<file path="config.mk">
export PLATFORM = ihp-sg13g2
export DESIGN_NAME = rbzero_spi_regs
export DESIGN_NICKNAME = d
export VERILOG_FILES = /design/src/rtl/rbzero_pkg.sv /design/src/rtl/rbzero_spi_sync.sv /design/src/rtl/rbzero_spi_regs.sv
export SDC_FILE = /design/constraint.sdc
export NUM_CORES = 1
export LEC_CHECK = 0
export BUFFER_PORTS_ARGS = -buffer_cell sg13g2_buf_2
export CAP_MARGIN = 30
export CORE_UTILIZATION = 40
export DETAILED_ROUTE_END_ITERATION = 12
export SLEW_MARGIN = 20
export SYNTH_ARGS = -nofsm -noshare
export SYNTH_HDL_FRONTEND = slang
export SYNTH_SLANG_ARGS = --single-unit
</file>
<file path="constraint.sdc">
create_clock -name clk -period 4.36 [get_ports clk]
set_input_delay 0 -clock clk [delete_from_list [all_inputs] [get_ports clk]]
set_output_delay 0 -clock clk [all_outputs]
set_load 0.005 [all_outputs]
</file>
<file path="src/rtl/rbzero_pkg.sv">
// -----------------------------------------------------------------------------
// rbzero_pkg
// Shared definitions for the rbzero SPI register front end:
//   - default component widths (position Q6.9, direction Q2.10, colour BBGGRR)
//   - command codes and frame lengths (4-bit command + two components)
//   - reset values of every core-facing register
//   - receiver FSM state type
// -----------------------------------------------------------------------------
package rbzero_pkg;

  localparam int DEF_POS_W = 15;
  localparam int DEF_DIR_W = 12;
  localparam int DEF_COL_W = 6;
  localparam int CMD_W     = 4;

  localparam logic [3:0] CMD_SET_POS    = 4'h0;
  localparam logic [3:0] CMD_SET_FACING = 4'h1;
  localparam logic [3:0] CMD_SET_VPLANE = 4'h2;
  localparam logic [3:0] CMD_SET_COLOR  = 4'h3;

  // Total frame lengths in bits, command included.
  localparam int LEN_POS   = CMD_W + 2 * DEF_POS_W;  // 34
  localparam int LEN_DIR   = CMD_W + 2 * DEF_DIR_W;  // 28
  localparam int LEN_COLOR = CMD_W + 2 * DEF_COL_W;  // 16

  localparam logic [5:0] BIT_CNT_MAX = 6'd63;

  localparam logic [DEF_POS_W-1:0] POS_RESET      = 15'h0C00;  // 6.0
  localparam logic [DEF_DIR_W-1:0] FACING_X_RESET = 12'h400;   // +1.0
  localparam logic [DEF_DIR_W-1:0] FACING_Y_RESET = 12'h000;
  localparam logic [DEF_DIR_W-1:0] VPLANE_X_RESET = 12'h000;
  localparam logic [DEF_DIR_W-1:0] VPLANE_Y_RESET = 12'h200;   // +0.5
  localparam logic [DEF_COL_W-1:0] SKY_RESET      = 6'h15;
  localparam logic [DEF_COL_W-1:0] FLOOR_RESET    = 6'h2A;

  typedef enum logic [1:0] {
    ST_IDLE   = 2'b00,
    ST_RECV   = 2'b01,
    ST_COMMIT = 2'b10
  } rx_state_e;

endpackage

</file>
<file path="src/rtl/rbzero_spi_sync.sv">
// -----------------------------------------------------------------------------
// rbzero_spi_sync
// Brings one asynchronous SPI pin into the clk domain.
//   EDGE_DET = 1 : 3-FF chain; taps[0] is the synchronised level (2nd FF),
//                  taps[1] the one-cycle-delayed copy (3rd FF) so the user can
//                  form rise = taps[0] & ~taps[1], fall = ~taps[0] & taps[1].
//   EDGE_DET = 0 : plain 2-FF synchroniser; taps[0] is the level.
// Ports:
//   clk, rst_n : clock, asynchronous active-low reset
//   din        : asynchronous input
//   taps       : synchronised level (+ delayed copy when EDGE_DET = 1)
// RST_VAL is the value the whole chain resets to, so a pin already at that
// level when reset releases produces no edge.
// -----------------------------------------------------------------------------
module rbzero_spi_sync #(
  parameter int   EDGE_DET = 1,
  parameter logic RST_VAL  = 1'b0
) (
  input  logic              clk,
  input  logic              rst_n,
  input  logic              din,
  output logic [EDGE_DET:0] taps
);

  logic [EDGE_DET+1:0] ff_r;

  // Shift the asynchronous pin through the flop chain.
  always_ff @(posedge clk or negedge rst_n) begin
    if (!rst_n) begin
      ff_r <= {(EDGE_DET + 2){RST_VAL}};
    end else begin
      ff_r <= {ff_r[EDGE_DET:0], din};
    end
  end

  assign taps = ff_r[EDGE_DET+1:1];

endmodule

</file>
<file path="src/rtl/rbzero_spi_regs.sv">
// -----------------------------------------------------------------------------
// rbzero_spi_regs
// SPI-slave (mode 0, MSB first) register front end for the rbzero raycaster.
// Frames carry a 4-bit command followed by two components (X then Y, or sky
// then floor). A well-formed frame is written to a pending copy; pending
// copies reach the core-facing outputs only on i_load, so view vectors never
// change mid-frame.
// Ports:
//   clk, rst_n              : pixel clock, asynchronous active-low reset
//   i_sclk, i_mosi, i_ss_n  : SPI pins, asynchronous to clk (clk >= 4x sclk)
//   i_load                  : one-cycle frame-start pulse, applies pending values
//   o_player_x/y            : player position (Q6.9 unsigned)
//   o_facing_x/y            : facing vector (Q2.10 signed)
//   o_vplane_x/y            : viewplane vector (Q2.10 signed)
//   o_sky, o_floor          : colours (BBGGRR)
//   o_frame_err             : one-cycle pulse when a non-empty frame is discarded
// -----------------------------------------------------------------------------
module rbzero_spi_regs
  import rbzero_pkg::*;
#(
  parameter int POS_W = DEF_POS_W,
  parameter int DIR_W = DEF_DIR_W,
  parameter int COL_W = DEF_COL_W
) (
  input  logic             clk,
  input  logic             rst_n,
  input  logic             i_sclk,
  input  logic             i_mosi,
  input  logic             i_ss_n,
  input  logic             i_load,
  output logic [POS_W-1:0] o_player_x,
  output logic [POS_W-1:0] o_player_y,
  output logic [DIR_W-1:0] o_facing_x,
  output logic [DIR_W-1:0] o_facing_y,
  output logic [DIR_W-1:0] o_vplane_x,
  output logic [DIR_W-1:0] o_vplane_y,
  output logic [COL_W-1:0] o_sky,
  output logic [COL_W-1:0] o_floor,
  output logic             o_frame_err
);

  localparam int POS_FRAME = CMD_W + 2 * POS_W;
  localparam int DIR_FRAME = CMD_W + 2 * DIR_W;
  localparam int COL_FRAME = CMD_W + 2 * COL_W;
  localparam int SHIFT_W_A = (POS_FRAME > DIR_FRAME) ? POS_FRAME : DIR_FRAME;
  localparam int SHIFT_W   = (SHIFT_W_A > COL_FRAME) ? SHIFT_W_A : COL_FRAME;

  // ---------------------------------------------------------------------------
  // Pin synchronisation. sclk and ss_n reset to 0: a select already low at
  // reset release gives no falling edge, and a select already high gives only
  // a rising edge, which the idle receiver ignores.
  // ---------------------------------------------------------------------------
  logic [1:0] sclk_taps_s;
  logic [1:0] ss_taps_s;
  logic [0:0] mosi_taps_s;

  rbzero_spi_sync #(.EDGE_DET(1), .RST_VAL(1'b0)) u_sync_sclk (
    .clk (clk),
    .rst_n (rst_n),
    .din (i_sclk),
    .taps (sclk_taps_s)
  );

  rbzero_spi_sync #(.EDGE_DET(1), .RST_VAL(1'b0)) u_sync_ss (
    .clk (clk),
    .rst_n (rst_n),
    .din (i_ss_n),
    .taps (ss_taps_s)
  );

  rbzero_spi_sync #(.EDGE_DET(0), .RST_VAL(1'b0)) u_sync_mosi (
    .clk (clk),
    .rst_n (rst_n),
    .din (i_mosi),
    .taps (mosi_taps_s)
  );

  logic sclk_rise_s;
  logic ss_level_s;
  logic ss_rise_s;
  logic ss_fall_s;
  logic mosi_s;

  assign sclk_rise_s = sclk_taps_s[0] & ~sclk_taps_s[1];
  assign ss_level_s  = ss_taps_s[0];
  assign ss_rise_s   = ss_taps_s[0] & ~ss_taps_s[1];
  assign ss_fall_s   = ~ss_taps_s[0] & ss_taps_s[1];
  assign mosi_s      = mosi_taps_s[0];

  // ---------------------------------------------------------------------------
  // Receiver FSM
  // ---------------------------------------------------------------------------
  rx_state_e state_r;
  rx_state_e state_nxt_s;
  logic      clr_s;
  logic      shift_s;
  logic      commit_s;

  logic [SHIFT_W-1:0] shift_r;
  logic [5:0]         bit_cnt_r;

  // Receiver state register.
  always_ff @(posedge clk or negedge rst_n) begin
    if (!rst_n) begin
      state_r <= ST_IDLE;
    end else begin
      state_r <= state_nxt_s;
    end
  end

  // Next-state and datapath strobes. A new frame can only open on a falling
  // select edge, so bits after a reset are ignored until the select toggles.
  always_comb begin
    state_nxt_s = state_r;
    clr_s       = 1'b0;
    shift_s     = 1'b0;
    commit_s    = 1'b0;
    case (state_r)
      ST_IDLE: begin
        if (ss_fall_s) begin
          state_nxt_s = ST_RECV;
          clr_s       = 1'b1;
        end else begin
          state_nxt_s = ST_IDLE;
        end
      end
      ST_RECV: begin
        if (ss_rise_s) begin
          state_nxt_s = ST_COMMIT;
        end else if (sclk_rise_s && !ss_level_s) begin
          shift_s = 1'b1;
        end else begin
          state_nxt_s = ST_RECV;
        end
      end
      ST_COMMIT: begin
        commit_s = 1'b1;
        if (ss_fall_s) begin
          state_nxt_s = ST_RECV;
          clr_s       = 1'b1;
        end else begin
          state_nxt_s = ST_IDLE;
        end
      end
      default: begin
        state_nxt_s = ST_IDLE;
      end
    endcase
  end

  // Shift register and saturating bit counter.
  always_ff @(posedge clk or negedge rst_n) begin
    if (!rst_n) begin
      shift_r   <= {SHIFT_W{1'b0}};
      bit_cnt_r <= 6'd0;
    end else if (clr_s) begin
      shift_r   <= {SHIFT_W{1'b0}};
      bit_cnt_r <= 6'd0;
    end else if (shift_s) begin
      shift_r <= {shift_r[SHIFT_W-2:0], mosi_s};
      if (bit_cnt_r != BIT_CNT_MAX) begin
        bit_cnt_r <= bit_cnt_r + 6'd1;
      end
    end
  end

  // ---------------------------------------------------------------------------
  // Frame decode. The command sits in the first four bits received, so its
  // position in the shift register depends on how many bits arrived; it is
  // only looked for at the three legal lengths.
  // ---------------------------------------------------------------------------
  logic [3:0] frame_cmd_s;
  logic       frame_ok_s;

  // Locate the command and check that the length matches it.
  always_comb begin
    frame_cmd_s = 4'hF;
    frame_ok_s  = 1'b0;
    case (bit_cnt_r)
      6'(POS_FRAME): frame_cmd_s = shift_r[POS_FRAME-1 -: CMD_W];
      6'(DIR_FRAME): frame_cmd_s = shift_r[DIR_FRAME-1 -: CMD_W];
      6'(COL_FRAME): frame_cmd_s = shift_r[COL_FRAME-1 -: CMD_W];
      default:       frame_cmd_s = 4'hF;
    endcase
    case (frame_cmd_s)
      CMD_SET_POS:    frame_ok_s = (bit_cnt_r == 6'(POS_FRAME));
      CMD_SET_FACING: frame_ok_s = (bit_cnt_r == 6'(DIR_FRAME));
      CMD_SET_VPLANE: frame_ok_s = (bit_cnt_r == 6'(DIR_FRAME));
      CMD_SET_COLOR:  frame_ok_s = (bit_cnt_r == 6'(COL_FRAME));
      default:        frame_ok_s = 1'b0;
    endcase
  end

  logic wr_pos_s;
  logic wr_facing_s;
  logic wr_vplane_s;
  logic wr_color_s;
  logic err_s;

  assign wr_pos_s    = commit_s & frame_ok_s & (frame_cmd_s == CMD_SET_POS);
  assign wr_facing_s = commit_s & frame_ok_s & (frame_cmd_s == CMD_SET_FACING);
  assign wr_vplane_s = commit_s & frame_ok_s & (frame_cmd_s == CMD_SET_VPLANE);
  assign wr_color_s  = commit_s & frame_ok_s & (frame_cmd_s == CMD_SET_COLOR);
  // An empty frame (select pulse without clocks) is dropped silently.
  assign err_s       = commit_s & ~frame_ok_s & (bit_cnt_r != 6'd0);

  // Frame error pulse.
  always_ff @(posedge clk or negedge rst_n) begin
    if (!rst_n) begin
      o_frame_err <= 1'b0;
    end else begin
      o_frame_err <= err_s;
    end
  end

  // ---------------------------------------------------------------------------
  // Register groups. In every group the load is written before the commit:
  // a load coinciding with a commit copies the old pending value and the new
  // value stays pending (flag set again) for the next load.
  // ---------------------------------------------------------------------------
  logic [POS_W-1:0] pos_x_pend_r, pos_y_pend_r;
  logic [DIR_W-1:0] fac_x_pend_r, fac_y_pend_r;
  logic [DIR_W-1:0] vpl_x_pend_r, vpl_y_pend_r;
  logic [COL_W-1:0] sky_pend_r, floor_pend_r;
  logic             pos_flag_r, fac_flag_r, vpl_flag_r, col_flag_r;

  // Position group: pending copy, flag and outputs.
  always_ff @(posedge clk or negedge rst_n) begin
    if (!rst_n) begin
      pos_x_pend_r <= POS_W'(POS_RESET);
      pos_y_pend_r <= POS_W'(POS_RESET);
      pos_flag_r   <= 1'b0;
      o_player_x   <= POS_W'(POS_RESET);
      o_player_y   <= POS_W'(POS_RESET);
    end else begin
      if (i_load && pos_flag_r) begin
        o_player_x <= pos_x_pend_r;
        o_player_y <= pos_y_pend_r;
        pos_flag_r <= 1'b0;
      end
      if (wr_pos_s) begin
        pos_x_pend_r <= shift_r[2*POS_W-1 -: POS_W];
        pos_y_pend_r <= shift_r[POS_W-1:0];
        pos_flag_r   <= 1'b1;
      end
    end
  end

  // Facing group: pending copy, flag and outputs.
  always_ff @(posedge clk or negedge rst_n) begin
    if (!rst_n) begin
      fac_x_pend_r <= DIR_W'(FACING_X_RESET);
      fac_y_pend_r <= DIR_W'(FACING_Y_RESET);
      fac_flag_r   <= 1'b0;
      o_facing_x   <= DIR_W'(FACING_X_RESET);
      o_facing_y   <= DIR_W'(FACING_Y_RESET);
    end else begin
      if (i_load && fac_flag_r) begin
        o_facing_x <= fac_x_pend_r;
        o_facing_y <= fac_y_pend_r;
        fac_flag_r <= 1'b0;
      end
      if (wr_facing_s) begin
        fac_x_pend_r <= shift_r[2*DIR_W-1 -: DIR_W];
        fac_y_pend_r <= shift_r[DIR_W-1:0];
        fac_flag_r   <= 1'b1;
      end
    end
  end

  // Viewplane group: pending copy, flag and outputs.
  always_ff @(posedge clk or negedge rst_n) begin
    if (!rst_n) begin
      vpl_x_pend_r <= DIR_W'(VPLANE_X_RESET);
      vpl_y_pend_r <= DIR_W'(VPLANE_Y_RESET);
      vpl_flag_r   <= 1'b0;
      o_vplane_x   <= DIR_W'(VPLANE_X_RESET);
      o_vplane_y   <= DIR_W'(VPLANE_Y_RESET);
    end else begin
      if (i_load && vpl_flag_r) begin
        o_vplane_x <= vpl_x_pend_r;
        o_vplane_y <= vpl_y_pend_r;
        vpl_flag_r <= 1'b0;
      end
      if (wr_vplane_s) begin
        vpl_x_pend_r <= shift_r[2*DIR_W-1 -: DIR_W];
        vpl_y_pend_r <= shift_r[DIR_W-1:0];
        vpl_flag_r   <= 1'b1;
      end
    end
  end

  // Colour group: pending copy, flag and outputs.
  always_ff @(posedge clk or negedge rst_n) begin
    if (!rst_n) begin
      sky_pend_r   <= COL_W'(SKY_RESET);
      floor_pend_r <= COL_W'(FLOOR_RESET);
      col_flag_r   <= 1'b0;
      o_sky        <= COL_W'(SKY_RESET);
      o_floor      <= COL_W'(FLOOR_RESET);
    end else begin
      if (i_load && col_flag_r) begin
        o_sky      <= sky_pend_r;
        o_floor    <= floor_pend_r;
        col_flag_r <= 1'b0;
      end
      if (wr_color_s) begin
        sky_pend_r   <= shift_r[2*COL_W-1 -: COL_W];
        floor_pend_r <= shift_r[COL_W-1:0];
        col_flag_r   <= 1'b1;
      end
    end
  end

endmodule
</file>
**Word level (Yosys, flattened, before mapping)**

Cells that the tools add are included.

- Equality and inequality tests: 10
- Mux-type cells: 25
- Bitwise gates (word level): 14
- Add/subtract/negate cells: 1
- Reduce and logical (&&, ||, !) cells: 18

Operator list:

| kind | count |
|---|---|
| $mux 34 | 2 |
| $mux 6 | 3 |
| $mux 1 | 15 |
| $eq 6x5->1 const B | 2 |
| $pmux 4 s3 | 1 |
| $reduce_bool 2->1 | 6 |
| $and 1x1->1 | 10 |
| $eq 4x2->1 const B | 2 |
| $add 6x1->6 const B | 1 |
| $eq 6x6->1 const B | 1 |
| $ne 6x6->1 const B | 1 |
| $reduce_bool 6->1 | 1 |
| $logic_and 1x1->1 | 5 |
| $eq 4x1->1 const B | 1 |
| $logic_not 4->1 | 1 |
| $mux 2 | 2 |
| $not 1->1 | 4 |
| $pmux 2 s2 | 1 |
| $reduce_or 2->1 | 2 |
| $ne 3x3->1 const B | 1 |
| $pmux 1 s3 | 1 |
| $eq 2x1->1 const B | 1 |
| $eq 2x2->1 const B | 1 |
| $logic_not 2->1 | 1 |
| 2 further kinds | 2 |

- Flip-flop bits (word level): 235
- Input bits: 6

**Depth between registers and ports, before layout**

Gate-level depths: netlist of the first run.

- Depth after elaboration: 8
- Gate-level depth with buffers: 11

**By module**

Synthesis of the first run repeated with hierarchy kept, for this count alone.

- Cells, all modules: 679
- Area total of the unflattened synthesis: 17129.6 um^2

Modules (own cells, without submodules):

| module | cells an instance | instances | area each (um^2) |
|---|---|---|---|
| rbzero_spi_regs | 667 | 1 | 16708.7 |
| rbzero_spi_sync at u_sync_sclk ... | 5 | 2 | 161.5 |
| rbzero_spi_sync at u_sync_mosi | 2 | 1 | 98.0 |

**Worst setup path after synthesis of the first run**

Ideal clock, no wire load.

- Kind: register to register
- From: reg bit_cnt_r[2]
- To: reg pos_x_pend_r[0]
- Path slack: 2975 ps
- Required time: 4242 ps
- Arrival: 1267 ps
- Clock period less this slack: 1385 ps
- Stages on the path, launching flop included: 10
- Library setup time: 118 ps
- Cell sequence: dfrbpq_1 buf_8 or4_1 nor2_2 a22oi_1 nor4_2 nand3_1 buf_4 buf_16 mux2_1

- Longest elaborated chain between the ends: 7
- Elaborated cells on any way between the ends: 12
- Those cells by class: eq/ne (6); mux (2); bitwise (2); reduce/logical (2)

Ends and longest elaborated chain:

| item | RTL line | RTL |
|---|---|---|
| start: declaration | rbzero_spi_regs.sv:100 | `logic [5:0] bit_cnt_r;` |
| start signal: assignment | rbzero_spi_regs.sv:162 | `bit_cnt_r <= bit_cnt_r + 6'd1;` |
| $eq 6x5->1 (tied with other cells) | rbzero_spi_regs.sv:179, rbzero_spi_regs.sv:189 |  |
| $pmux 4 s3 | rbzero_spi_regs.sv:179 | `case (bit_cnt_r)` |
| $eq 4x1->1 or $eq 4x2->1 (tied branches) | rbzero_spi_regs.sv:185 | `case (frame_cmd_s)` |
| $reduce_or 2->1 (no source line) | - |  |
| $pmux 1 s3 | rbzero_spi_regs.sv:185 |  |
| $and 1x1->1 | rbzero_spi_regs.sv:200 | `assign wr_pos_s = commit_s & frame_ok_s & (frame_cmd_s == CMD_SET_POS);` |
| $and 1x1->1 (*) | rbzero_spi_regs.sv:200 |  |
| end signal: assignment | rbzero_spi_regs.sv:230 | `pos_x_pend_r <= POS_W'(POS_RESET);` |
| end signal: assignment | rbzero_spi_regs.sv:242 | `pos_x_pend_r <= shift_r[2*POS_W-1 -: POS_W];` |
| end: declaration | rbzero_spi_regs.sv:221 | `logic [POS_W-1:0] pos_x_pend_r, pos_y_pend_r;` |

Every way passes the cells marked *; elsewhere a longest branch is shown, timed or not.
A chain may end at the register's enable or synchronous reset.

**Worst setup path in the final report of the first run**

- From: reg bit_cnt_r[2]
- To: reg pos_y_pend_r[8]

- Longest elaborated chain between the ends: 7
- Elaborated cells on any way between the ends: 12
- Those cells by class: eq/ne (6); mux (2); bitwise (2); reduce/logical (2)

Ends and longest elaborated chain:

| item | RTL line | RTL |
|---|---|---|
| $eq 6x5->1 (tied with other cells) | rbzero_spi_regs.sv:179, rbzero_spi_regs.sv:189 |  |
| $pmux 4 s3 | rbzero_spi_regs.sv:179 |  |
| $eq 4x1->1 or $eq 4x2->1 (tied branches) | rbzero_spi_regs.sv:185 |  |
| $reduce_or 2->1 (no source line) | - |  |
| $pmux 1 s3 | rbzero_spi_regs.sv:185 |  |
| $and 1x1->1 | rbzero_spi_regs.sv:200 |  |
| $and 1x1->1 (*) | rbzero_spi_regs.sv:200 |  |
| end signal: assignment | rbzero_spi_regs.sv:231 | `pos_y_pend_r <= POS_W'(POS_RESET);` |
| end signal: assignment | rbzero_spi_regs.sv:243 | `pos_y_pend_r <= shift_r[POS_W-1:0];` |
| end: declaration | rbzero_spi_regs.sv:221 |  |

Marks and branches as above.

==> qor.yml, run 1 <==
run_status:
  status: "finished clean"
logic_synthesis:
  synth_warnings: 1
  synthesis.nets: 703
  ys_seq_elements: 235
  synth.cell_area_mm2: 0.01728
  yosysMostFrequentCell: "dfrbpq_1"
  yosysSeqAreaShare_pct: 66.63
  yosys.area.top_type: "dfrbpq_1"
  synthCells: 697
  synth_area_leaders: "dfrbpq_1 (67%), mux2_1 (18%), nand2_1 (3.7%)"
  syn-mean-instance-area_um2: 24.79
  synth.distinct_cells: 33
  synth_flop_cell: "dfrbpq_1"
  synth.top_cell.area_share_pct: 66.63
  synth_common_cells: "dfrbpq_1 (235), mux2_1 (170), nand2_1 (87)"
placement:
  dp.cells: 826
  place.gp.congestion: 0.4684
  dp_hpwl_um: 20230
  port_buffers: 96
cells_and_area:
  areaGrowthSynthToFinish_pct: 15.17
  drive_above_1_share_pct: 16.63
  nFillCells: 2333
  final_cells: 872
  finalNetCount: 877
  antenna_cells: 0
  multi_input_area_mm2: 0.004999
  seq_area_mm2: 0.01151
  final_core_util_pct: 47.02
worst_setup_path:
  worstPathRequired_ns: 4.53
  criticalPathCategory: "register to register"
  reg2reg_from: "bit_cnt_r[2]"
  reg2regPathDepth: 9
  end_kind: "register"
  timing.rr.end: "pos_y_pend_r[8]"
  arrival_ns: 2.25
  path_max_fanout: 8
  worstSetupStartpointType: "register"
  rrSetupSlack_ns: 2.28
power:
  total_power_mw: 4.883
  peakVddDrop_mv: 1.951
  leakage_nw: 1543
  p_per_area_mw_per_mm2: 245.4
global_route:
  antenna_found_initial: 0
  grtUsageTotal_pct: 6.144
  grt_max_degree: 9
  gr-total-overflow: 0
  grt_pass1_wl_um: 41960
  grt_pass1_vias: 6053
clock_network:
  htree_levels: 3
  clock_latency_ns: 0.29
  clkTransAtPathRegs_ns: 0.02
  cts.path.max_buffers: 3
  numCtsBuffers: 39
  cts_tree: "done"
  root_buffer: "buf_8"
  tritoncts_num_sinks: 235
drt:
  routed_via_density: 6.234
  route.antenna.remaining_nets: 0
  routedWlPerCell_um: 31.08
  drtPass1Iterations: 4
  dr_wl_metal3_um: 12880
  wl_metal2_um: 13880
  via_count: 5436
  drtIter0Drc: 198
  drc: 0
  metal4_length_um: 342
  wirelength_um: 27110
  routed.top_layer: "Metal4"
floorplan:
  num_rows: 54
  ios: 97
  start_util_pct: 40.82
  die_h_um: 242.8
  core_mm2: 0.04233
  die_w_um: 242.8
  tapCellCount: 0
  dieArea_mm2: 0.05897
timing:
  drv_fanout: 0
  report.final.hold_viol_count: 0
  final_max_slew_viol_count: 0
  post-route-period-util_pct: 47.78
  clock-skew-final_ns: 0.008138
  setup_viol: 0
  tns_ns: 0
  tightest_slew_ns: 0.3325
  rsz0062_at_grt: "no"
  relSlewSlack_pct: 86.74
  finalCriticalPeriod_ns: 2.083
  max_freq_ghz: 0.4800
job:
  cap_viol_max_count: 0
worst_hold_path:
  hold_class: "input pin to asynchronous set/reset pin"
==> placed cells by master (no fill, tap or decap), drive strengths merged, types with 7 or more instances in the layout <==
| cell type | synthesis | final |
|---|---|---|
| nand2 | 88 | 88 |
| a21oi | 40 | 40 |
| nor3 | 7 | 7 |
| o21ai | 22 | 22 |
| dfrbpq | 235 | 235 |
| inv | 30 | 30 |
| mux2 | 170 | 170 |
| buf | 47 | 218 |
| nor2 | 17 | 17 |
==> critical path, stage by stage, from the launching register on <==
cell	delay, ns
dfrbpq_1	0.20
buf_1	0.13
or4_1	0.27
nor2_2	0.14
a22oi_1	0.14
nor4_2	0.14
nand3_1	0.27
buf_1	0.28
buf_1	0.22
mux2_1	0.17
==> registers in the layout, summed over array words and instances, names as in the netlist, 6 cells and up <==
signal / count
o_sky: 6
vpl_x_pend_r: 12
pos_y_pend_r: 15
o_vplane_y: 12
shift_r: 34
sky_pend_r: 6
o_vplane_x: 12
o_floor: 6
o_player_y: 15
pos_x_pend_r: 15
bit_cnt_r: 6
fac_y_pend_r: 12
o_player_x: 15
floor_pend_r: 6
o_facing_x: 12
vpl_y_pend_r: 12
o_facing_y: 12
fac_x_pend_r: 12
==> where the power goes <==
part,switching (mW),internal (mW)
clock,0.613,1.25
combinational,0.0538,0.0223
sequential,0.0101,2.93
==> worst max-delay path by stage <==
stage	startpoint	to	cells past startpoint
final	bit_cnt_r[2]	pos_y_pend_r[8]	9
after global routing	bit_cnt_r[2]	pos_y_pend_r[5]	9
after CTS	bit_cnt_r[2]	pos_y_pend_r[4]	9
after detailed placement	bit_cnt_r[2]	pos_y_pend_r[4]	9
after global placement	bit_cnt_r[2]	pos_y_pend_r[8]	9
after floorplan	bit_cnt_r[2]	pos_x_pend_r[0]	9
==> metal layers <==
metal   track usage, %  up-vias
Metal5               0        -
Metal4         0.05925        0
Metal3           10.60       68
Metal2           14.23     2447
Metal1               -     2921
==> cell families after synthesis <==
family / synth area share [%]
DFF: 66.63
muxes: 17.85
and+or+nand+nor: 6.763
buffers and inverters: 4.442
AOI/OAI and AO/OA: 3.811
xor gates and xnor gates: 0.5040
==> stage by stage <==
step                worst slack (ns)  hold WS [ns]  cell area [µm²]
finish                         2.277        0.1268            19900
global placement               2.324       0.09086            18130
detailed placement             2.274       0.09110            18130
CTS                            2.258        0.1202            19900
floorplan                      2.975       0.03223            17280
global route                   2.091        0.1151            19900
==> cell type report <==
cell class / instances / area share, %
clock buffers: 42 / 8.589
inverters: 30 / 0.8206
multi-input cells: 385 / 25.12
flip-flops and latches: 235 / 57.85
repair buffers: 180 / 7.622
==> timing repair <==
action	CTS	global route
resized for setup	0	0
setup endpoints to repair	0	0
hold endpoints to repair	7	0
setup buffers	0	0
hold buffers	4	0
Note: power is estimated with default switching activity, not from simulation.
==> inputs of run 2 (changes only) <==
==> constraint.sdc (replaced) <==
create_clock -name clk -period 1.9 [get_ports clk]
set_input_delay 0 -clock clk [delete_from_list [all_inputs] [get_ports clk]]
set_output_delay 0 -clock clk [all_outputs]
set_load 0.005 [all_outputs]
==> qor.yml, run 2 (synthesis results as in run 1) <==
timing:
  tns_ns: 0  # unchanged
  max_freq_ghz: 0.5775  # was 0.4800 GHz
  relSlewSlack_pct: 82.25  # was 86.74%
  report.final.hold_viol_count: 0  # unchanged
  drv_fanout: 0  # unchanged
  finalCriticalPeriod_ns: 1.732  # was 2.083 ns
  tightest_slew_ns: 0.4450  # was 0.3325 ns
  post-route-period-util_pct: 91.14  # was 47.78%
  clock-skew-final_ns: 0.007764  # was 0.008138 ns
  rsz0062_at_grt: "no"  # unchanged
  setup_viol: 0  # unchanged
  final_max_slew_viol_count: 0  # unchanged
clock_network:
  clkTransAtPathRegs_ns: 0.02  # about the same
  numCtsBuffers: 39  # unchanged
  htree_levels: 3  # unchanged
  cts_tree: "done"  # unchanged
  root_buffer: "buf_8"  # unchanged
  post_cts_resized: 0  # unchanged
  cts.path.max_buffers: 3  # unchanged
  tritoncts_num_sinks: 235  # unchanged
  clock_latency_ns: 0.29  # about the same
cells_and_area:
  finalNetCount: 893  # was 877
  largest_register: "shift_r"  # unchanged
  antenna_cells: 0  # unchanged
  final_common_cell: "dfrbpq_1"  # unchanged
  areaGrowthSynthToFinish_pct: 16.43  # was 15.17%
  largest_reg_flops: 34  # unchanged
  drive_above_1_share_pct: 18.02  # was 16.63%
  final_area_mm2: 0.02012  # was 0.01990 mm²
  layout_common_cells: "dfrbpq_1 (235), mux2_1 (170), buf_2 (104)"  # was dfrbpq_1 (235), mux2_1 (170), buf_2 (96)
drt:
  dr_wl_metal3_um: 12880  # about the same
  wl_metal2_um: 14350  # was 13880 µm
  routed_via_density: 6.195  # was 6.234
  route.antenna.remaining_nets: 0  # unchanged
  routed.top_layer: "Metal5"  # was Metal4
  drtIter0Drc: 177  # was 198
  routedWlPerCell_um: 31.01  # was 31.08 µm
  drtPass1Iterations: 5  # was 4
  via_count: 5501  # was 5436
  wirelength_um: 27530  # was 27110 µm
  metal4_length_um: 295  # was 342 µm
  drc: 0  # unchanged
floorplan:
  core_mm2: 0.04233  # unchanged
  ios: 97  # unchanged
  die_w_um: 242.8  # unchanged
  num_rows: 54  # unchanged
  start_util_pct: 40.82  # unchanged
  tapCellCount: 0  # unchanged
  dieArea_mm2: 0.05897  # unchanged
  die_h_um: 242.8  # unchanged
worst_setup_path:
  rrSetupSlack_ns: 0.17  # was 2.28 ns
  path_max_fanout: 8  # unchanged
  reg2reg_from: "bit_cnt_r[2]"  # unchanged
  end_kind: "register"  # unchanged
  reg2regPathDepth: 8  # was 9
  arrival_ns: 1.91  # was 2.25 ns
  worstPathRequired_ns: 2.07  # was 4.53 ns
  worstSetupStartpointType: "register"  # unchanged
  timing.rr.end: "sky_pend_r[2]"  # was pos_y_pend_r[8]
  endpoint: "sky_pend_r[2]"  # was pos_y_pend_r[8]
  criticalPathCategory: "register to register"  # unchanged
  crit_start: "bit_cnt_r[2]"  # unchanged
worst_hold_path:
  hold_class: "input pin to register"  # was input pin to asynchronous set/reset pin
global_route:
  grt_pass1_wl_um: 42610  # was 41960 µm
  grt_pass1_vias: 6019  # was 6053
  gr-total-overflow: 0  # unchanged
  grt_max_degree: 9  # unchanged
  antenna_found_initial: 0  # unchanged
  grtUsageTotal_pct: 6.253  # was 6.144%
placement:
  dp_hpwl_um: 20430  # was 20230 µm
  placed_cell_area_mm2: 0.01831  # was 0.01813 mm²
  place.gp.congestion: 0.4672  # was 0.4684
  port_buffers: 96  # unchanged
power:
  leakage_nw: 1530  # was 1543 nW
  p_per_area_mw_per_mm2: 557.6  # was 245.4 mW/mm²
  peakVddDrop_mv: 10.34  # was 1.951 mV
job:
  cap_viol_max_count: 0  # unchanged
run_status:
  status: "finished clean"  # unchanged
## run 2: cell count changes in the layout (fill, tap and decap cells not counted), sizes merged
cell | previous run | this run
dlygate4sd3 | 4 | 5
buf | 218 | 233
## run 2: how the worst min path moves through the flow
stage	cells after the start	endpoint	slack (ns)	from
after CTS	2	u_sync_ss.ff_r[0]	0.15	i_ss_n
final	2	u_sync_mosi.ff_r[0]	0.17	i_mosi
after floorplan	0	u_sync_mosi.ff_r[0]	0.03	i_mosi
after detailed placement	1	u_sync_mosi.ff_r[0]	0.09	i_mosi
after global routing	2	u_sync_mosi.ff_r[0]	0.13	i_mosi
after global placement	1	u_sync_mosi.ff_r[0]	0.09	i_mosi
## run 2: per-layer routing
| layer | vias up | global-route usage (%) |
|---|---|---|
| Metal1 | 2962 | - |
| Metal2 | 2468 | 14.98 |
| Metal3 | 67 | 10.45 |
| Metal4 | 4 | 0 |
| Metal5 | - | 0 |
## run 2: what timing repair did
item | in CTS | in global routing
setup endpoints to repair | 0 | 28
endpoints found under the hold margin | 10 | 0
setup buffers | 0 | 1
hold buffers | 5 | 0
## run 2: worst max-delay path: stages, from the launching register on
cell and delay, ns:
dfrbpq_1 0.24, buf_1 0.13, and2_1 0.16, a22oi_1 0.17, nor3_1 0.12, a21oi_1 0.06
or4_1 0.33, buf_1 0.22, mux2_1 0.17
## run 2: area by class of cell
cell class	instances	area (µm²)
fill	2332	22210
sequential	235	11510
multi-input combinational	385	4999
timing repair buffer	196	1735
clock buffer	42	1709
inverter	30	163.3
## run 2: power by group
group	switching [mW]	internal, mW	total [mW]
registers	0.0209	6.73	6.75
logic	0.126	0.0573	0.184
clock network	1.41	2.86	4.28
total	1.56	9.65	11.2
## run 2: through the flow
step                utilization, %  power [mW]  hold WS [ns]  cells  setup slack, ns
CTS                          47.50       11.27        0.1500    887          0.06250
global placement             43.27       6.982       0.09156    840           0.1268
finish                       47.53       11.22        0.1676    888           0.1684
global route                 47.53       11.46        0.1290    888          0.02607
detailed placement           43.27       6.985       0.09222    840          0.07912
floorplan                        -       6.881       0.03223    697           0.5152
